This design was run with a modified .lib file in place of the original IHP SG13G2 PDK's. Gate delays, capacitances and power were changed (see the excerpt below), so these are not the results of the original IHP SG13G2. The PDK's .lef, .gds and wire RC files are unchanged.

`config.mk`:
```
export PLATFORM = ihp-sg13g2
export DESIGN_NAME = alu_op_sequencer
export DESIGN_NICKNAME = d
export VERILOG_FILES = /design/src/rtl/alu_op_sequencer.sv
export SDC_FILE = /design/constraint.sdc
export NUM_CORES = 1
export LEC_CHECK = 0
export ABC_AREA = 1
export BUFFER_PORTS_ARGS = -buffer_cell sg13g2_buf_2
export CORE_MARGIN = 35
export CORE_UTILIZATION = 30
export DETAILED_ROUTE_END_ITERATION = 12
export LIB_FILES = /design/modified/sg13g2_stdcell_typ_1p20V_25C.lib
export PLACE_DENSITY_LB_ADDON = 0.25
export SETUP_SLACK_MARGIN = 0.5
export SYNTH_ARGS = -nofsm -noshare
export SYNTH_HDL_FRONTEND = slang
export SYNTH_SLANG_ARGS = --single-unit
```
`constraint.sdc`:
```
create_clock -name clk -period 1.21 [get_ports clk]
set_input_delay 0.0605 -clock clk [delete_from_list [all_inputs] [get_ports clk]]
set_output_delay 0.0605 -clock clk [all_outputs]
set_load 0.03 [all_outputs]
```
`src/rtl/alu_op_sequencer.sv`:
```
// Sequencer for a combinational ALU: latches one operand pair and sweeps ALU_Sel from 0 to Sel_Last.
// Each result is presented on a valid/ready channel. Define ALU_SEQ_CHKSUM_EN to add the Chk_Sum output.
module alu_op_sequencer #(
  parameter int DATA_WID   = 4,
  parameter int SEL_WID    = 4,
  parameter int SETTLE_CYC = 1
) (
  input  logic                clk,
  input  logic                rst_n,
  input  logic                Start,
  input  logic                Abort,
  input  logic [DATA_WID-1:0] A_In,
  input  logic [DATA_WID-1:0] B_In,
  input  logic [SEL_WID-1:0]  Sel_Last,
  output logic [DATA_WID-1:0] A,
  output logic [DATA_WID-1:0] B,
  output logic [SEL_WID-1:0]  ALU_Sel,
  input  logic [DATA_WID-1:0] ALU_Output,
  output logic                Res_Valid,
  input  logic                Res_Ready,
  output logic [DATA_WID-1:0] Res_Data,
  output logic [SEL_WID-1:0]  Res_Sel,
  output logic                Res_Last,
`ifdef ALU_SEQ_CHKSUM_EN
  output logic [DATA_WID-1:0] Chk_Sum,
`endif
  output logic                Busy,
  output logic                Done
);

  typedef enum logic [1:0] {
    IDLE    = 2'd0,
    SETTLE  = 2'd1,
    PRESENT = 2'd2,
    DONE    = 2'd3
  } state_t;

  localparam logic [3:0] CNT_RELOAD = 4'(SETTLE_CYC - 1);

  state_t              state_q, state_d;
  logic [DATA_WID-1:0] a_q, a_d, b_q, b_d;
  logic [SEL_WID-1:0]  sel_q, sel_d, sel_last_q, sel_last_d;
  logic [3:0]          cnt_q, cnt_d;
  logic                res_valid_q, res_valid_d;
  logic [DATA_WID-1:0] res_data_q, res_data_d;
  logic [SEL_WID-1:0]  res_sel_q, res_sel_d;
  logic                res_last_q, res_last_d;
  logic [DATA_WID-1:0] chk_q, chk_d;
  logic                handshake;

  assign handshake = res_valid_q && Res_Ready;

  always_comb begin
    state_d     = state_q;
    a_d         = a_q;
    b_d         = b_q;
    sel_d       = sel_q;
    sel_last_d  = sel_last_q;
    cnt_d       = cnt_q;
    res_valid_d = res_valid_q;
    res_data_d  = res_data_q;
    res_sel_d   = res_sel_q;
    res_last_d  = res_last_q;
    chk_d       = chk_q;
    case (state_q)
      IDLE: begin
        if (Start) begin
          a_d        = A_In;
          b_d        = B_In;
          sel_last_d = Sel_Last;
          sel_d      = '0;
          cnt_d      = CNT_RELOAD;
          chk_d      = '0;
          state_d    = SETTLE;
        end
      end
      SETTLE: begin
        if (Abort) begin
          res_valid_d = 1'b0;
          state_d     = IDLE;
        end else if (cnt_q == 4'd0) begin
          res_data_d  = ALU_Output;
          res_sel_d   = sel_q;
          res_last_d  = (sel_q == sel_last_q);
          res_valid_d = 1'b1;
          state_d     = PRESENT;
        end else begin
          cnt_d = cnt_q - 4'd1;
        end
      end
      PRESENT: begin
        // A handshake coinciding with Abort is still consumed (and folded into the checksum).
        if (handshake) begin
          res_valid_d = 1'b0;
          chk_d       = chk_q ^ res_data_q;
          if (Abort) begin
            state_d = IDLE;
          end else if (res_last_q) begin
            state_d = DONE;
          end else begin
            sel_d   = sel_q + 1'b1;
            cnt_d   = CNT_RELOAD;
            state_d = SETTLE;
          end
        end else if (Abort) begin
          res_valid_d = 1'b0;
          state_d     = IDLE;
        end
      end
      DONE: state_d = IDLE;
      default: state_d = IDLE;
    endcase
  end

  always_ff @(posedge clk or negedge rst_n) begin
    if (!rst_n) begin
      state_q     <= IDLE;
      a_q         <= '0;
      b_q         <= '0;
      sel_q       <= '0;
      sel_last_q  <= '0;
      cnt_q       <= '0;
      res_valid_q <= 1'b0;
      res_data_q  <= '0;
      res_sel_q   <= '0;
      res_last_q  <= 1'b0;
      chk_q       <= '0;
    end else begin
      state_q     <= state_d;
      a_q         <= a_d;
      b_q         <= b_d;
      sel_q       <= sel_d;
      sel_last_q  <= sel_last_d;
      cnt_q       <= cnt_d;
      res_valid_q <= res_valid_d;
      res_data_q  <= res_data_d;
      res_sel_q   <= res_sel_d;
      res_last_q  <= res_last_d;
      chk_q       <= chk_d;
    end
  end

  assign A         = a_q;
  assign B         = b_q;
  assign ALU_Sel   = sel_q;
  assign Res_Valid = res_valid_q;
  assign Res_Data  = res_data_q;
  assign Res_Sel   = res_sel_q;
  assign Res_Last  = res_last_q;
  assign Busy      = (state_q != IDLE);
  assign Done      = (state_q == DONE);
`ifdef ALU_SEQ_CHKSUM_EN
  assign Chk_Sum   = chk_q;
`else
  logic unused_chk;
  assign unused_chk = ^chk_q;
`endif

endmodule

```
`ihp-sg13g2_excerpts/config.mk`:
```
# Some lines of ihp-sg13g2/config.mk
# A value set with ?= is a default, which the design's own settings replace.
export DONT_USE_CELLS += \
sg13g2_lgcp_1 \
sg13g2_sighold \
sg13g2_slgcp_1 \
sg13g2_dfrbp_2
export MIN_ROUTING_LAYER    ?= Metal2
export MAX_ROUTING_LAYER    ?= Metal5
```
`ihp-sg13g2_excerpts/tech.lef`:
```
# Some lines of ihp-sg13g2/lef/sg13g2_tech.lef
LAYER Metal1
  TYPE ROUTING ;
  DIRECTION HORIZONTAL ;
  PITCH 0.42 ;
  WIDTH 0.16 ;
END Metal1
LAYER Metal2
  TYPE ROUTING ;
  DIRECTION VERTICAL ;
  PITCH 0.48 ;
  WIDTH 0.20 ;
END Metal2
LAYER Metal3
  TYPE ROUTING ;
  DIRECTION HORIZONTAL ;
  PITCH 0.42 ;
  WIDTH 0.20 ;
END Metal3
LAYER Metal4
  TYPE ROUTING ;
  DIRECTION VERTICAL ;
  PITCH 0.48 ;
  WIDTH 0.20 ;
END Metal4
LAYER Metal5
  TYPE ROUTING ;
  DIRECTION HORIZONTAL ;
  PITCH 0.42 ;
  WIDTH 0.20 ;
END Metal5
# Some lines of ihp-sg13g2/lef/sg13g2_stdcell.lef
SITE CoreSite
  CLASS CORE ;
  SIZE 0.48 BY 3.78 ;
END CoreSite
```
`ihp-sg13g2_excerpts/setRC.tcl`:
```
# Some lines of ihp-sg13g2/setRC.tcl
# kohm/um and pF/um, for estimates until the routed wires are extracted.
set_layer_rc -layer Metal2 -resistance 2.53519E-03 -capacitance 1.69121E-04
set_layer_rc -layer Metal3 -resistance 1.54329E-03 -capacitance 1.82832E-04
set_layer_rc -layer Metal4 -resistance 6.31424E-04 -capacitance 1.66454E-04
set_layer_rc -layer Metal5 -resistance 6.84051E-04 -capacitance 8.57431E-05
set_wire_rc -signal -resistance 2.07259E-03 -capacitance 1.73072E-04
set_wire_rc -clock -resistance 2.48603E-03 -capacitance 1.44812E-04
```
`ihp-sg13g2_excerpts/modified/cells.lib`:
```
/* modified .lib: these are not the original PDK's values */
/* Excerpt of the modified library that the flow read. Cells: for some kinds of gate, the type with
   the most total area after synthesis of the first run. Some cells of the worst setup path after
   layout of the first run are included. Some of that path's arcs have their delay table, with only
   the index points near the path's slews and loads. Where several tables fit an arc's edges, the
   slowest sets its delay; tables that set no delay on this path are left out. Further tables are
   examples, with their first few index points only. Everything else is left out. */
/* /design/modified/sg13g2_stdcell_typ_1p20V_25C.lib (modified) */
library (sg13g2_stdcell_typ_1p20V_25C) {
  delay_model : table_lookup;
  capacitive_load_unit (1,pf);
  leakage_power_unit : "1pW";
  time_unit : "1ns";
  voltage_unit : "1V";
  input_threshold_pct_fall : 50;
  input_threshold_pct_rise : 50;
  nom_voltage : 1.2;
  output_threshold_pct_fall : 50;
  output_threshold_pct_rise : 50;
  slew_lower_threshold_pct_fall : 20;
  slew_lower_threshold_pct_rise : 20;
  slew_upper_threshold_pct_fall : 80;
  slew_upper_threshold_pct_rise : 80;
  power_lut_template (POWER_7x7ds1) {
    variable_1 : input_transition_time;
    variable_2 : total_output_net_capacitance;
  }
  lu_table_template (TIMING_DELAY_7x7ds1) {
    variable_1 : input_net_transition;
    variable_2 : total_output_net_capacitance;
  }
  power_lut_template (passive_POWER_7x1ds1) {
    variable_1 : input_transition_time;
  }
  cell (sg13g2_a21oi_1) {
    area : 9.072;
    cell_leakage_power : 206.059;
    pin (Y) {
      direction : "output";
      function : "!((A1*A2)+B1)";
      timing () {
        related_pin : "A1";
        timing_sense : negative_unate;
        timing_type : combinational;
        cell_rise (TIMING_DELAY_7x7ds1) {
          index_1 ("0.0186, 0.0966, 0.174");
          index_2 ("0.001, 0.0234");
          values ( \
            "0.045972, 0.175129", \
            "0.0711948, 0.206939", \
            "0.0850019, 0.233683" \
          );
        }
      }
    }
    pin (A1) {
      direction : "input";
      capacitance : 0.00274267;
      rise_capacitance : 0.00271719;
      fall_capacitance : 0.00276815;
    }
    pin (A2) {
      direction : "input";
      capacitance : 0.00277504;
      rise_capacitance : 0.0028172;
      fall_capacitance : 0.00273288;
    }
    pin (B1) {
      direction : "input";
      capacitance : 0.00261924;
      rise_capacitance : 0.00268341;
      fall_capacitance : 0.00255509;
    }
  }
  cell (sg13g2_and2_1) {
    area : 9.072;
    cell_leakage_power : 199.535;
    pin (X) {
      direction : "output";
      function : "(A*B)";
      timing () {
        related_pin : "A";
        timing_sense : positive_unate;
        timing_type : combinational;
        cell_rise (TIMING_DELAY_7x7ds1) {
          index_1 ("0.0186, 0.0966, 0.174");
          index_2 ("0.001, 0.0234, 0.039");
          values ( \
            "0.0689494, 0.140485, 0.185936", \
            "0.102427, 0.174975, 0.220347", \
            "0.124395, 0.197803, 0.24341" \
          );
        }
      }
    }
    pin (A) {
      direction : "input";
      capacitance : 0.00167809;
      rise_capacitance : 0.00167928;
      fall_capacitance : 0.00167689;
    }
    pin (B) {
      direction : "input";
      capacitance : 0.00167384;
      rise_capacitance : 0.00170907;
      fall_capacitance : 0.00163861;
    }
  }
  cell (sg13g2_buf_2) {
    area : 9.072;
    pin (X) {
      direction : "output";
      function : "A";
      timing () {
        related_pin : "A";
        timing_sense : positive_unate;
        timing_type : combinational;
        cell_fall (TIMING_DELAY_7x7ds1) {
          index_1 ("0.0186, 0.0966, 0.174");
          index_2 ("0.001, 0.0468");
          values ( \
            "0.0573848, 0.115214", \
            "0.091489, 0.15054", \
            "0.113911, 0.174753" \
          );
        }
      }
    }
    pin (A) {
      direction : "input";
      capacitance : 0.00180729;
      rise_capacitance : 0.00183747;
      fall_capacitance : 0.00177711;
    }
  }
  cell (sg13g2_buf_8) {
    area : 23.5872;
    cell_leakage_power : 706.544;
    pin (X) {
      direction : "output";
      function : "A";
    }
    pin (A) {
      direction : "input";
      capacitance : 0.00591039;
      rise_capacitance : 0.00600911;
      fall_capacitance : 0.00581168;
    }
  }
  cell (sg13g2_dfrbpq_1) {
    area : 48.9888;
    cell_leakage_power : 862.772;
    pin (Q) {
      direction : "output";
      function : "IQ";
    }
    pin (CLK) {
      direction : "input";
      capacitance : 0.00216035;
      rise_capacitance : 0.00231609;
      fall_capacitance : 0.00197865;
      internal_power () {
        rise_power (passive_POWER_7x1ds1) {
          index_1 ("0.0186, 0.0966");
          values ( \
            "0.00629668, 0.00607648" \
          );
        }
      }
    }
    pin (D) {
      direction : "input";
      capacitance : 0.0011073;
      rise_capacitance : 0.00109943;
      fall_capacitance : 0.00111518;
    }
    pin (RESET_B) {
      direction : "input";
      capacitance : 0.00396759;
      rise_capacitance : 0.00397534;
      fall_capacitance : 0.00396114;
    }
    ff (IQ,IQN) {
      clear : "RESET_B'";
      clocked_on : "CLK";
      next_state : "D";
    }
  }
  cell (sg13g2_dfrbpq_2) {
    area : 50.8032;
    pin (Q) {
      direction : "output";
      function : "IQ";
      timing () {
        related_pin : "CLK";
        timing_sense : non_unate;
        timing_type : rising_edge;
        cell_fall (TIMING_DELAY_7x7ds1) {
          index_1 ("0.0186, 0.0966");
          index_2 ("0.001, 0.0468");
          values ( \
            "0.251862, 0.346045", \
            "0.308603, 0.402678" \
          );
        }
      }
    }
    pin (CLK) {
      direction : "input";
      capacitance : 0.00216767;
      rise_capacitance : 0.00232367;
      fall_capacitance : 0.00198565;
    }
    pin (D) {
      direction : "input";
      capacitance : 0.00111016;
      rise_capacitance : 0.0011024;
      fall_capacitance : 0.00111793;
    }
    pin (RESET_B) {
      direction : "input";
      capacitance : 0.00400196;
      rise_capacitance : 0.00401004;
      fall_capacitance : 0.00399523;
    }
    ff (IQ,IQN) {
      clear : "RESET_B'";
      clocked_on : "CLK";
      next_state : "D";
    }
  }
  cell (sg13g2_inv_1) {
    area : 5.4432;
    cell_leakage_power : 81.2741;
    pin (Y) {
      direction : "output";
      function : "!(A)";
    }
    pin (A) {
      direction : "input";
      capacitance : 0.00249468;
      rise_capacitance : 0.0025397;
      fall_capacitance : 0.00244967;
    }
  }
  cell (sg13g2_inv_2) {
    area : 7.2576;
    pin (Y) {
      direction : "output";
      function : "!(A)";
      timing () {
        related_pin : "A";
        timing_sense : negative_unate;
        timing_type : combinational;
        cell_rise (TIMING_DELAY_7x7ds1) {
          index_1 ("0.0186, 0.0966");
          index_2 ("0.001, 0.0468");
          values ( \
            "0.0266439, 0.12561", \
            "0.0501586, 0.188807" \
          );
        }
      }
    }
    pin (A) {
      direction : "input";
      capacitance : 0.00493715;
      rise_capacitance : 0.00502547;
      fall_capacitance : 0.00484881;
    }
  }
  cell (sg13g2_mux2_1) {
    area : 18.144;
    cell_leakage_power : 253.729;
    pin (X) {
      direction : "output";
      function : "(!S*A0)+(S*A1)";
      timing () {
        related_pin : "A0";
        timing_sense : positive_unate;
        timing_type : combinational;
        cell_rise (TIMING_DELAY_7x7ds1) {
          index_1 ("0.0186, 0.0966, 0.174");
          index_2 ("0.001, 0.0234, 0.039");
          values ( \
            "0.0723191, 0.136964, 0.177597", \
            "0.104828, 0.169777, 0.210499", \
            "0.12695, 0.192716, 0.233569" \
          );
        }
      }
      internal_power () {
        related_pin : "S";
        rise_power (POWER_7x7ds1) {
          index_1 ("0.0186, 0.0966, 0.174");
          index_2 ("0.001, 0.0234");
          values ( \
            "0.00744295, 0.00775504", \
            "0.00736805, 0.00766432", \
            "0.00734247, 0.00758068" \
          );
        }
      }
    }
    pin (A0) {
      direction : "input";
      capacitance : 0.00197419;
      rise_capacitance : 0.00200434;
      fall_capacitance : 0.00194404;
    }
    pin (A1) {
      direction : "input";
      capacitance : 0.00204807;
      rise_capacitance : 0.0020781;
      fall_capacitance : 0.00201805;
    }
    pin (S) {
      direction : "input";
      capacitance : 0.00358572;
      rise_capacitance : 0.00361858;
      fall_capacitance : 0.00355286;
    }
  }
  cell (sg13g2_nand2_1) {
    area : 7.2576;
    cell_leakage_power : 112.931;
    pin (Y) {
      direction : "output";
      function : "!(A*B)";
    }
    pin (A) {
      direction : "input";
      capacitance : 0.00279935;
      rise_capacitance : 0.00283981;
      fall_capacitance : 0.00275889;
    }
    pin (B) {
      direction : "input";
      capacitance : 0.00288878;
      rise_capacitance : 0.00300315;
      fall_capacitance : 0.00277439;
    }
  }
  cell (sg13g2_nand2_2) {
    area : 10.8864;
    pin (Y) {
      direction : "output";
      function : "!(A*B)";
      timing () {
        related_pin : "B";
        timing_sense : negative_unate;
        timing_type : combinational;
        cell_fall (TIMING_DELAY_7x7ds1) {
          index_1 ("0.0186, 0.0966");
          index_2 ("0.001, 0.0468, 0.078");
          values ( \
            "0.0446079, 0.177136, 0.26557", \
            "0.0762828, 0.226303, 0.31569" \
          );
        }
      }
    }
    pin (A) {
      direction : "input";
      capacitance : 0.00542387;
      rise_capacitance : 0.00551369;
      fall_capacitance : 0.00533406;
    }
    pin (B) {
      direction : "input";
      capacitance : 0.00554174;
      rise_capacitance : 0.00577374;
      fall_capacitance : 0.00530973;
    }
  }
  cell (sg13g2_nor2_1) {
    area : 7.2576;
    cell_leakage_power : 135.995;
    pin (Y) {
      direction : "output";
      function : "!(A+B)";
    }
    pin (A) {
      direction : "input";
      capacitance : 0.0022197;
      rise_capacitance : 0.00219889;
      fall_capacitance : 0.0022405;
    }
    pin (B) {
      direction : "input";
      capacitance : 0.00213091;
      rise_capacitance : 0.00218472;
      fall_capacitance : 0.0020771;
    }
  }
  cell (sg13g2_nor2_2) {
    area : 10.8864;
    pin (Y) {
      direction : "output";
      function : "!(A+B)";
      timing () {
        related_pin : "B";
        timing_sense : negative_unate;
        timing_type : combinational;
        cell_rise (TIMING_DELAY_7x7ds1) {
          index_1 ("0.0186, 0.0966");
          index_2 ("0.001, 0.0234");
          values ( \
            "0.0437959, 0.140037", \
            "0.0727347, 0.187871" \
          );
        }
      }
    }
    pin (A) {
      direction : "input";
      capacitance : 0.00423642;
      rise_capacitance : 0.00420305;
      fall_capacitance : 0.0042698;
    }
    pin (B) {
      direction : "input";
      capacitance : 0.00409115;
      rise_capacitance : 0.00419832;
      fall_capacitance : 0.00398398;
    }
  }
  cell (sg13g2_o21ai_1) {
    area : 9.072;
    cell_leakage_power : 150.702;
    pin (Y) {
      direction : "output";
      function : "!((A1+A2)*B1)";
      timing () {
        related_pin : "B1";
        timing_sense : negative_unate;
        timing_type : combinational;
        when : "(!A1 * A2)";
        cell_rise (TIMING_DELAY_7x7ds1) {
          index_1 ("0.0186, 0.0966");
          index_2 ("0.001, 0.0234");
          values ( \
            "0.0243765, 0.0965926", \
            "0.0464926, 0.136948" \
          );
        }
      }
      internal_power () {
        related_pin : "B1";
        rise_power (POWER_7x7ds1) {
          index_1 ("0.0186, 0.0966, 0.174");
          index_2 ("0.001, 0.0234, 0.039");
          values ( \
            "0.00169162, 0.0022046, 0.00219698", \
            "0.00153842, 0.00196884, 0.00200777", \
            "0.00168653, 0.00182435, 0.00196055" \
          );
        }
      }
    }
    pin (A1) {
      direction : "input";
      capacitance : 0.00320297;
      rise_capacitance : 0.00329097;
      fall_capacitance : 0.00311497;
    }
    pin (A2) {
      direction : "input";
      capacitance : 0.00317357;
      rise_capacitance : 0.00335116;
      fall_capacitance : 0.00299598;
    }
    pin (B1) {
      direction : "input";
      capacitance : 0.00304915;
      rise_capacitance : 0.00313464;
      fall_capacitance : 0.00296366;
    }
  }
  cell (sg13g2_xnor2_1) {
    area : 14.5152;
    cell_leakage_power : 336.947;
    pin (Y) {
      direction : "output";
      function : "!(A^B)";
      timing () {
        related_pin : "A";
        timing_sense : non_unate;
        timing_type : combinational;
        cell_rise (TIMING_DELAY_7x7ds1) {
          index_1 ("0.0186, 0.0966, 0.174");
          index_2 ("0.001, 0.0234");
          values ( \
            "0.0636434, 0.218106", \
            "0.0958672, 0.255742", \
            "0.115885, 0.288249" \
          );
        }
      }
    }
    pin (A) {
      direction : "input";
      capacitance : 0.00556557;
      rise_capacitance : 0.00559843;
      fall_capacitance : 0.00553271;
    }
    pin (B) {
      direction : "input";
      capacitance : 0.00503743;
      rise_capacitance : 0.00505851;
      fall_capacitance : 0.00501634;
    }
  }
}
```
(results with the modified .lib)
[Cells and area after synthesis of the first run, for the excerpt's cell types]
Cells by type
  dfrbpq_1: number 32, area 1567.6 µm²
  mux2_1: number 17, area 308.4 µm²
  o21ai_1: number 22, area 199.6 µm²
  nor2_1: number 16, area 116.1 µm²
  a21oi_1: number 11, area 99.8 µm²
  inv_1: number 16, area 87.1 µm²
  nand2_1: number 12, area 87.1 µm²
  xnor2_1: number 4, area 58.1 µm²
  nor2_2: number 5, area 54.4 µm²
  buf_8: number 1, area 23.6 µm²
  and2_1: number 2, area 18.1 µm²
  inv_2: number 2, area 14.5 µm²
  nand2_2: number 1, area 10.9 µm²
  buf_2: number 1, area 9.1 µm²
  types not in the excerpt (7): number 12, area 110.6 µm²
  all cells: number 154, area 2765.1 µm²

[Slew, load and delay along the final worst setup path of the first run]
With extracted wires. A load is pins plus wire; the timer also models wire resistance, so a delay can differ from the table's value at that load.
Launch
  path type: register -> register
  launch clock arrival: 0.1871 ns
Arcs
  dfrbpq_2: arc CLK to Q, edges rise to fall, input wire delay 0.0000 ns, slew at the input 0.0329 ns, load capacitance 0.0198 pF, cell delay 0.3009 ns, output arrival 0.4880 ns
  nor2_2: arc B to Y, edges fall to rise, input wire delay 0.0003 ns, slew at the input 0.0650 ns, load capacitance 0.0097 pF, cell delay 0.1025 ns, output arrival 0.5908 ns
  nand2_2: arc B to Y, edges rise to fall, input wire delay 0.0001 ns, slew at the input 0.0883 ns, load capacitance 0.0109 pF, cell delay 0.1049 ns, output arrival 0.6958 ns
  inv_2: arc A to Y, edges fall to rise, input wire delay 0.0001 ns, slew at the input 0.0655 ns, load capacitance 0.0127 pF, cell delay 0.0721 ns, output arrival 0.7679 ns
  o21ai_1: arc B1 to Y, edges rise to fall, input wire delay 0.0002 ns, slew at the input 0.0594 ns, load capacitance 0.0099 pF, cell delay 0.0773 ns, output arrival 0.8454 ns
  buf_1: arc A to X, edges fall to fall, input wire delay 0.0001 ns, slew at the input 0.0723 ns, load capacitance 0.0046 pF, cell delay 0.0792 ns, output arrival 0.9247 ns
  buf_2: arc A to X, edges fall to fall, input wire delay 0.0000 ns, slew at the input 0.0241 ns, load capacitance 0.0075 pF, cell delay 0.0680 ns, output arrival 0.9928 ns
  buf_1: arc A to X, edges fall to fall, input wire delay 0.0001 ns, slew at the input 0.0232 ns, load capacitance 0.0037 pF, cell delay 0.0576 ns, output arrival 1.0505 ns
  buf_1: arc A to X, edges fall to fall, input wire delay 0.0000 ns, slew at the input 0.0203 ns, load capacitance 0.0049 pF, cell delay 0.0592 ns, output arrival 1.1097 ns
  o21ai_1: arc B1 to Y, edges fall to rise, input wire delay 0.0000 ns, slew at the input 0.0233 ns, load capacitance 0.0047 pF, cell delay 0.0378 ns, output arrival 1.1475 ns
End of the path
  arrival time: 1.1476 ns
  data required time: 1.1957 ns
  path slack: 0.0481 ns

(results with the modified .lib)
==> results of run 1 <==
-- flip-flops by register name (all words and copies together), names as in the netlist --
signal and flops:
B 4, Res_Valid 1, Res_Sel 4, cnt_q 4
state_q 2, A 4, Res_Last 1, sel_last_q 4
ALU_Sel 4, Res_Data 4
-- cell usage in the layout (no fill, tap or decap), drive strengths merged, types with 2 or more instances in the layout --
master  synthesis  routed
inv            18      18
nor3            2       2
dfrbpq         32      32
nand2          13      13
and2            2       2
o21ai          22      22
buf             3     119
nor2           21      21
mux2           17      17
a21oi          11      11
nand3           5       5
xnor2           4       4
-- metal layers --
metal,part of all wire,wire (um),vias to the layer above
Metal1,-,-,769
Metal2,0.50,3400,565
Metal3,0.46,3160,34
Metal4,0.034,233,0
Metal5,0,0,-
-- worst max-delay path: cells and delay by family, from the launching register on --
kind,cells,cell delay (ns)
AO/OA/AOI/OAI,2,0.12
buffers and inverters,5,0.34
flip-flops,1,0.30
AND/OR/NAND/NOR,2,0.20
-- power breakdown --
group	internal [uW]	switching, uW
Sequential	1190	151
Clock	206	214
Combinational	974	1050
-- final timing paths --
check	start	end	slack [ns]	cells past startpoint
min in group asynchronous	rst_n	sel_last_q[3]	0.12	1
min	A_In[0]	A[0]	0.07	2
min reg2reg	B[1]	B[1]	0.41	1
max	state_q[1]	state_q[0]	0.05	9
max in group asynchronous	rst_n	Res_Valid	0.70	3
max reg2reg	state_q[1]	state_q[0]	0.05	9
-- cell type report --
class	instances	area [um2]	area share
repair buffers	107	1360	0.310
flip-flops and latches	32	1590	0.362
multi-input cells	101	1170	0.266
inverters	18	118	0.0268
clock buffers	12	152	0.0347
-- logic make-up after synthesis --
group / Yosys count / synth area share
AO/OA/AOI/OAI: 34 / 0.112
XOR/XNOR: 4 / 0.0210
buffers and inverters: 21 / 0.0512
flip-flops: 32 / 0.567
multiplexers: 17 / 0.112
AND/OR/NAND/NOR: 46 / 0.137
-- through the flow --
stage / util / instances / setup slack, ns / hold slack [ns]
after floorplan: - / 154 / 0.0127 / 0.203
after global placement: 0.394 / 226 / 0.0148 / 0.261
after detailed placement: 0.394 / 226 / 0.0241 / 0.262
after CTS: 0.455 / 258 / 0.0738 / 0.0546
after global routing: 0.507 / 270 / -0.0247 / 0.0443
final: 0.507 / 270 / 0.0481 / 0.0659
-- timing repair --
action                     in CTS  in global routing
gates resized for setup        45                 47
setup endpoints to repair      40                 44
pin swaps                      13                 18
setup buffers                  20                 12
==> results.toml, run 1 <==
[pwr]
p_leak_uw = 0.344
total_power_uw = 3780
p_per_area_nw_per_um2 = 861
ir_drop_uv = 6090

[timing]
setup_viol_count_final = 0
max_slew_margin = 0.928
setup_tns_ns = 0
worst_pin_slew_ns = 0.180
drv_fanout = 0
rsz0062_at_grt = "true"
layout_min_cycle_time_ns = 1.16
finalHoldViolCount = 0
finalCritPeriodShare = 0.960
fmax_ghz = 0.861
slew_violations = 0
clock-skew-final_ns = 0.00635

[place]
gp_congestion = 0.526
placed_area_um2 = 3410
hpwlAfterDp_um = 5000
port_buffers = 44

[layout]
fillers = 499
layout-drive-gt1-share = 0.493
areaGrowthSynthToFinish_pct = 59.0
antenna_cells = 0
fin_area_um2 = 4400
nNetsFinal = 290

[die]
core_um2 = 8670
die_w_um = 166
initial_core_util = 0.319
ios = 45
die-area_um2 = 27600
die_h_um = 166
nWellTaps = 0
rows = 24

[global_route]
grt_pass1_wl_um = 9540
grt_busiest_layer = "Metal2"
grt_pass1_vias = 1459
metal4_usage = 0
use_metal2 = 0.0724
grt_overflow = 0
grt_max_degree = 9
grtUsageTotal = 0.0320
antenna_found_initial = 0
grtUsagemetal3 = 0.0572

[synth]
synthMostInstantiatedCell = "dfrbpq_1"
ys_seq_elements = 32
synth_top_area_frac = 0.567
ys_top_cells_by_area = "dfrbpq_1, mux2_1, o21ai_1"
netlist_top_cells_count = "dfrbpq_1, o21ai_1, mux2_1"
syn_inst = 154
synth.distinct_cells = 21
synth.largest_area_cell = "dfrbpq_1"
syn_avg_cell_area_um2 = 18.0
synth-seq-area-share = 0.567
synth-main-ff-cell = "dfrbpq_1"
yosys_warnings = 1
syn_area_um2 = 2770
syn_nets = 175

[drt]
wl_um = 6800
drtIter0Drc = 57
ant_nets = 0
vias_per_cell = 5.07
firstDrtPassIters = 4
vias = 1368
drcViolationCount = 0
detail_route.wl_per_cell_um = 25.2

[status]
status = "finished clean"

[clock_network]
insertion_delay_ns = 0.19
cts_buffer_depth = 2
clk_pin_slew_ns = 0.03
cts_hold_buf = 0
cts_tree = "built"
numCtsBuffers = 9
clock-sinks = 32
clockRootBuffer = "buf_4"
cts_max_level = 3

[critical_path]
required_ns = 1.20
critical_path.slowest_cell = "dfrbpq_2"
crit_path_end_kind = "flip-flop"
crit_type = "reg -> reg"
cp-start-kind = "flip-flop"
critPathMaxStageDelay_ns = 0.30
crit_top_cell = "buf_1"
path_max_fanout = 4
worstPathArrival_ns = 1.15
crit_chain = "nor2_2, nand2_2, inv_2, o21ai_1, buf_1, buf_2, buf_1, buf_1, o21ai_1"

[hold_path]
min_path_type = "in -> reg"

[job]
drv_cap = 0
(Power assumes the default switching activity.)
==> run 2: changes to the inputs <==
Settings changed: ABC_AREA 1 to default.
(results with the modified .lib)
==> run 2 against run 1 <==
  * Clock-buffer cell count grew 4
  * Via count shrank 6.1%
  * Non-clock buffer count shrank 9
  * Final cell count shrank 11%
  * Area after synthesis grew 1.6%
  * Design area shrank 8.3%
  * Total power shrank 21%
  * Critical path depth shrank 4
  * Core utilization shrank 4.7 points
  * Clock power grew 6.0%
  * Setup slack gained 0.043 ns
==> results.toml, run 2 <==
[status]
status = "finished clean"

[global_route]
grt_max_degree = 9
grt_overflow = 0
grt_pass1_vias = 1365
grt_pass1_wl_um = 9830
grtUsageTotal = 0.0330
antenna_found_initial = 0

[critical_path]
r2r_slack_ns = 0.09
cp-start-kind = "flip-flop"
required_ns = 1.22
r2r-start = "Res_Last"
worstPathArrival_ns = 1.13
path_max_fanout = 2
crit_type = "reg -> reg"
crit_path_end_kind = "flip-flop"
regToRegEndpoint = "cnt_q[1]"
r2r_cells = 5

[synth]
ys_seq_elements = 32
ys_top_cells_by_area = "dfrbpq_1, mux2_1, o21ai_1"
synth_comb_area_leader = "multiplexers"
syn_area_um2 = 2810
syn_nets = 155
synthXorXnorAreaFrac = 0.0207
yosys_warnings = 1
synth-main-ff-cell = "dfrbpq_1"
synth-seq-area-share = 0.558
netlist_top_cells_count = "dfrbpq_1, mux2_1, o21ai_1"
synth_top_area_frac = 0.558
synth-compound-area-share = 0.0761
syn_avg_cell_area_um2 = 21.0
synth.largest_area_cell = "dfrbpq_1"
synth-simple-area-share = 0.138
synthMostInstantiatedCell = "dfrbpq_1"
muxShareOfSynthArea = 0.149
synth.distinct_cells = 28
syn_inst = 134

[pwr]
p_leak_uw = 0.360
total_power_uw = 2980
p_per_area_nw_per_um2 = 740
ir_drop_uv = 4960

[timing]
setup_viol_count_final = 0
finalCritPeriodShare = 0.924
fin_hold_ws_ns = 0.0513
clock-skew-final_ns = 0.00304
drv_fanout = 0
slew_violations = 0
max_slew_margin = 0.925
fmax_ghz = 0.894
finalHoldViolCount = 0
rsz0062_at_grt = "true"
layout_min_cycle_time_ns = 1.12
worst_pin_slew_ns = 0.189

[drt]
vias_per_cell = 5.33
drcViolationCount = 0
detail_route.wl_per_cell_um = 28.2
vias = 1285
route.metal3.wl_um = 3210
firstDrtPassIters = 4
ant_nets = 0
drtIter0Drc = 42
wl_metal2_um = 3430
wl_um = 6800
wl_metal4_um = 151

[place]
hpwlAfterDp_um = 5150
placed_cells = 193
gp_congestion = 0.535
port_buffers = 44
placed_area_um2 = 3270

[layout]
fin_cells = 241
areaGrowthSynthToFinish_pct = 43.4
layout_common_cells = "buf_1, buf_2, mux2_1"
layout-drive-gt1-share = 0.452
antenna_cells = 0
nNetsFinal = 257
post-route-util = 0.461
fin_area_um2 = 4030

[clock_network]
clk_pin_slew_ns = 0.03
cts_buffer_depth = 2
numCtsBuffers = 9
cts_tree = "built"
insertion_delay_ns = 0.19
clock-sinks = 32
cts_hold_buf = 0
cts_max_level = 3
clockRootBuffer = "buf_4"

[die]
rows = 24
ios = 45
nWellTaps = 0
die-area_um2 = 27800
die_h_um = 167
die_w_um = 167
core_um2 = 8750
initial_core_util = 0.321

[job]
drv_cap = 0

[hold_path]
min_path_type = "in -> reg"
hold_depth = 2
min_to = "state_q[1]"
hp-start = "Abort"
==> run 2: worst max-delay path by stage <==
stage	startpoint	to	cells after the start
floorplan	Res_Last	ALU_Sel[3]	4
global placement	state_q[1]	ALU_Sel[3]	4
detailed placement	state_q[1]	ALU_Sel[3]	4
CTS	Res_Last	ALU_Sel[3]	5
global route	cnt_q[0]	Res_Sel[0]	5
finish	Res_Last	cnt_q[1]	5
==> run 2: what timing repair did <==
action	4_1_cts	5_1_grt
pin swaps	7	7
resized for setup	37	27
endpoints found under the setup margin	39	48
setup buffers	24	8
==> run 2: logic make-up (layout without fill, tap and decap cells) <==
group | count (synthesis) | after routing
simple gates | 39 | 39
xor+xnor | 4 | 4
buf+inv | 14 | 121
mux | 23 | 23
flops | 32 | 32
compound gates | 22 | 22
==> run 2: final cells by class <==
class                   count  area, um2
repair buffers             98       1100
flip-flops and latches     32       1600
fillers                   540       4720
inverters                   7       41.7
clock buffers              16        181
multi-input cells          88       1100
==> run 2: worst max-delay path: stages, from the launching register on <==
cell and delay (ns):
dfrbpq_2 0.28, or2_2 0.21, buf_1 0.08, or2_1 0.15
a22oi_1 0.13, o21ai_1 0.08
==> run 2: report_power, final <==
group | switching, uW | total [uW] | internal [uW]
clock network | 213 | 445 | 232
logic | 686 | 1320 | 629
registers | 118 | 1220 | 1110
==> run 2: metal layers <==
layer | vias to the layer above | GRT usage | part of all wire
Metal4 | 0 | 0 | 0.022
Metal3 | 26 | 0.0586 | 0.47
Metal1 | 703 | - | -
Metal2 | 556 | 0.0749 | 0.51
Metal5 | - | 0 | 0
==> run 2: per-stage QoR <==
stage | setup slack (ns) | TNS (ns)
after CTS | 0.0868 | 0
after detailed placement | -0.00471 | -0.00471
after global placement | 0.0102 | 0
final | 0.0916 | 0
after floorplan | -0.0107 | -0.0107
after global routing | 0.0282 | 0
==> run 3: changes to the inputs <==
Clock period 1.21 ns to 1.4 ns, I/O delays scaled along.
(results with the modified .lib)
==> run 3 against run 2 <==
  * Clock-buffer cell count unchanged
  * Maximum frequency is 3.2% lower
  * Final cell count increased by 0.41%
  * Flip-flop and latch count stayed put
  * Sequential share of layout area up 1.4 points
  * Critical path type unchanged
  * Critical endpoint is now cnt_q[0]
  * Largest cell class unchanged
  * Largest power group unchanged
  * Highest routed layer unchanged
==> results.toml, run 3 (synthesis results as in run 2) <==
[timing]
setup_tns_ns = 0
fmax_ghz = 0.865
layout_min_cycle_time_ns = 1.16
max_slew_margin = 0.921
rsz0062_at_grt = "true"
worst_pin_slew_ns = 0.199
finalCritPeriodShare = 0.826
clock-skew-final_ns = 0.00433
finalHoldViolCount = 0
slew_violations = 0
setup_viol_count_final = 0
drv_fanout = 0

[clock_network]
clk_pin_slew_ns = 0.03
clockRootBuffer = "buf_4"
numCtsBuffers = 9
insertion_delay_ns = 0.19
cts_hold_buf = 0
clock-sinks = 32
cts_buffer_depth = 2
cts_max_level = 3
cts_tree = "built"

[drt]
vias = 1305
route.metal3.wl_um = 3330
drtIter0Drc = 84
wl_metal2_um = 3320
wl_um = 6820
drcViolationCount = 0
top_layer = "Metal4"
firstDrtPassIters = 4
wl_metal4_um = 175
ant_nets = 0
vias_per_cell = 5.39
detail_route.wl_per_cell_um = 28.2

[hold_path]
hp-start = "Abort"
min_path_type = "in -> reg"

[critical_path]
r2r_slack_ns = 0.24
cp-start-kind = "flip-flop"
cp.depth = 7
critical_path_buf_inv_count = 3
critical_path.slowest_cell = "dfrbpq_2"
regToRegEndpoint = "cnt_q[0]"
r2r_cells = 7
required_ns = 1.40
r2r-start = "state_q[0]"
critPathTopFamily = "simple AND/OR/NAND/NOR gates"
crit_start = "state_q[0]"
path_max_fanout = 6
crit_chain = "nor2b_2, buf_2, nand2b_2, buf_2, buf_8, nand2b_1, a22oi_1"
crit_path_end_kind = "flip-flop"
critPathMaxStageDelay_ns = 0.30
worstPathArrival_ns = 1.15
crit_type = "reg -> reg"
critPathCapture = "cnt_q[0]"
crit_top_cell = "buf_2"

[global_route]
grt_pass1_wl_um = 9940
grt_max_degree = 9
antenna_found_initial = 0
grt_overflow = 0
grt_pass1_vias = 1381
grtUsageTotal = 0.0331

[die]
core_um2 = 8750
die_h_um = 167
initial_core_util = 0.321
die-area_um2 = 27800
die_w_um = 167
rows = 24
ios = 45
nWellTaps = 0

[place]
port_buffers = 44
gp_congestion = 0.542
placed_area_um2 = 3210
hpwlAfterDp_um = 4940

[pwr]
total_power_uw = 2570
ir_drop_uv = 4410
p_per_area_nw_per_um2 = 667
p_leak_uw = 0.367

[layout]
layout_common_cells = "buf_2, buf_1, dfrbpq_1"
post-route-util = 0.439
regArea_um2 = 1580
fin_area_um2 = 3850
areaGrowthSynthToFinish_pct = 36.9
fillers = 542
layout-drive-gt1-share = 0.401
antenna_cells = 0
multi_input_area_um2 = 1110
final_common_cell = "buf_2"
nNetsFinal = 258

[job]
drv_cap = 0

[status]
status = "finished clean"
[run 3: cell type report]
class                   instances  share of cell area
flip-flops and latches         32               0.411
multi-input cells              88               0.290
repair buffers                 99               0.240
clock buffers                  16              0.0472
inverters                       7              0.0118
[run 3: what timing repair did]
action | CTS | global route
resized for setup | 21 | 13
setup buffers | 34 | 7
endpoints found under the setup margin | 34 | 36
pin swaps | 12 | 8
[run 3: power by group]
group / switching [uW] / total [uW] / internal [uW]
sequential: 102 / 1050 / 947
clock: 185 / 386 / 200
combinational: 606 / 1130 / 525
[run 3: worst min-delay path by stage]
stage                             to  slack (ns)  cells past startpoint
final                     state_q[1]        0.07                      2
after global routing            A[0]        0.04                      2
after CTS                 state_q[1]        0.04                      2
after detailed placement  state_q[1]        0.24                      2
after global placement    state_q[1]        0.25                      2
after floorplan           state_q[1]        0.14                      1
[run 3: stage by stage]
| stage | hold WS [ns] | setup slack, ns | cells |
|---|---|---|---|
| final | 0.0669 | 0.244 | 242 |
| after global routing | 0.0429 | 0.168 | 242 |
| after CTS | 0.0430 | 0.269 | 235 |
| after detailed placement | 0.244 | 0.0925 | 185 |
| after global placement | 0.247 | 0.137 | 185 |
| after floorplan | 0.139 | 0.179 | 134 |
[run 3: worst register-to-register path: stages (launching register included)]
cell and delay, ns:
dfrbpq_2 0.30, nor2b_2 0.17, buf_2 0.09, nand2b_2 0.06
buf_2 0.08, buf_8 0.07, nand2b_1 0.11, a22oi_1 0.08
[run 3: metal layers]
metal | vias to the layer above | GRT usage
Metal1 | 703 | -
Metal2 | 576 | 0.0705
Metal3 | 26 | 0.0623
Metal4 | 0 | 0
Metal5 | - | 0
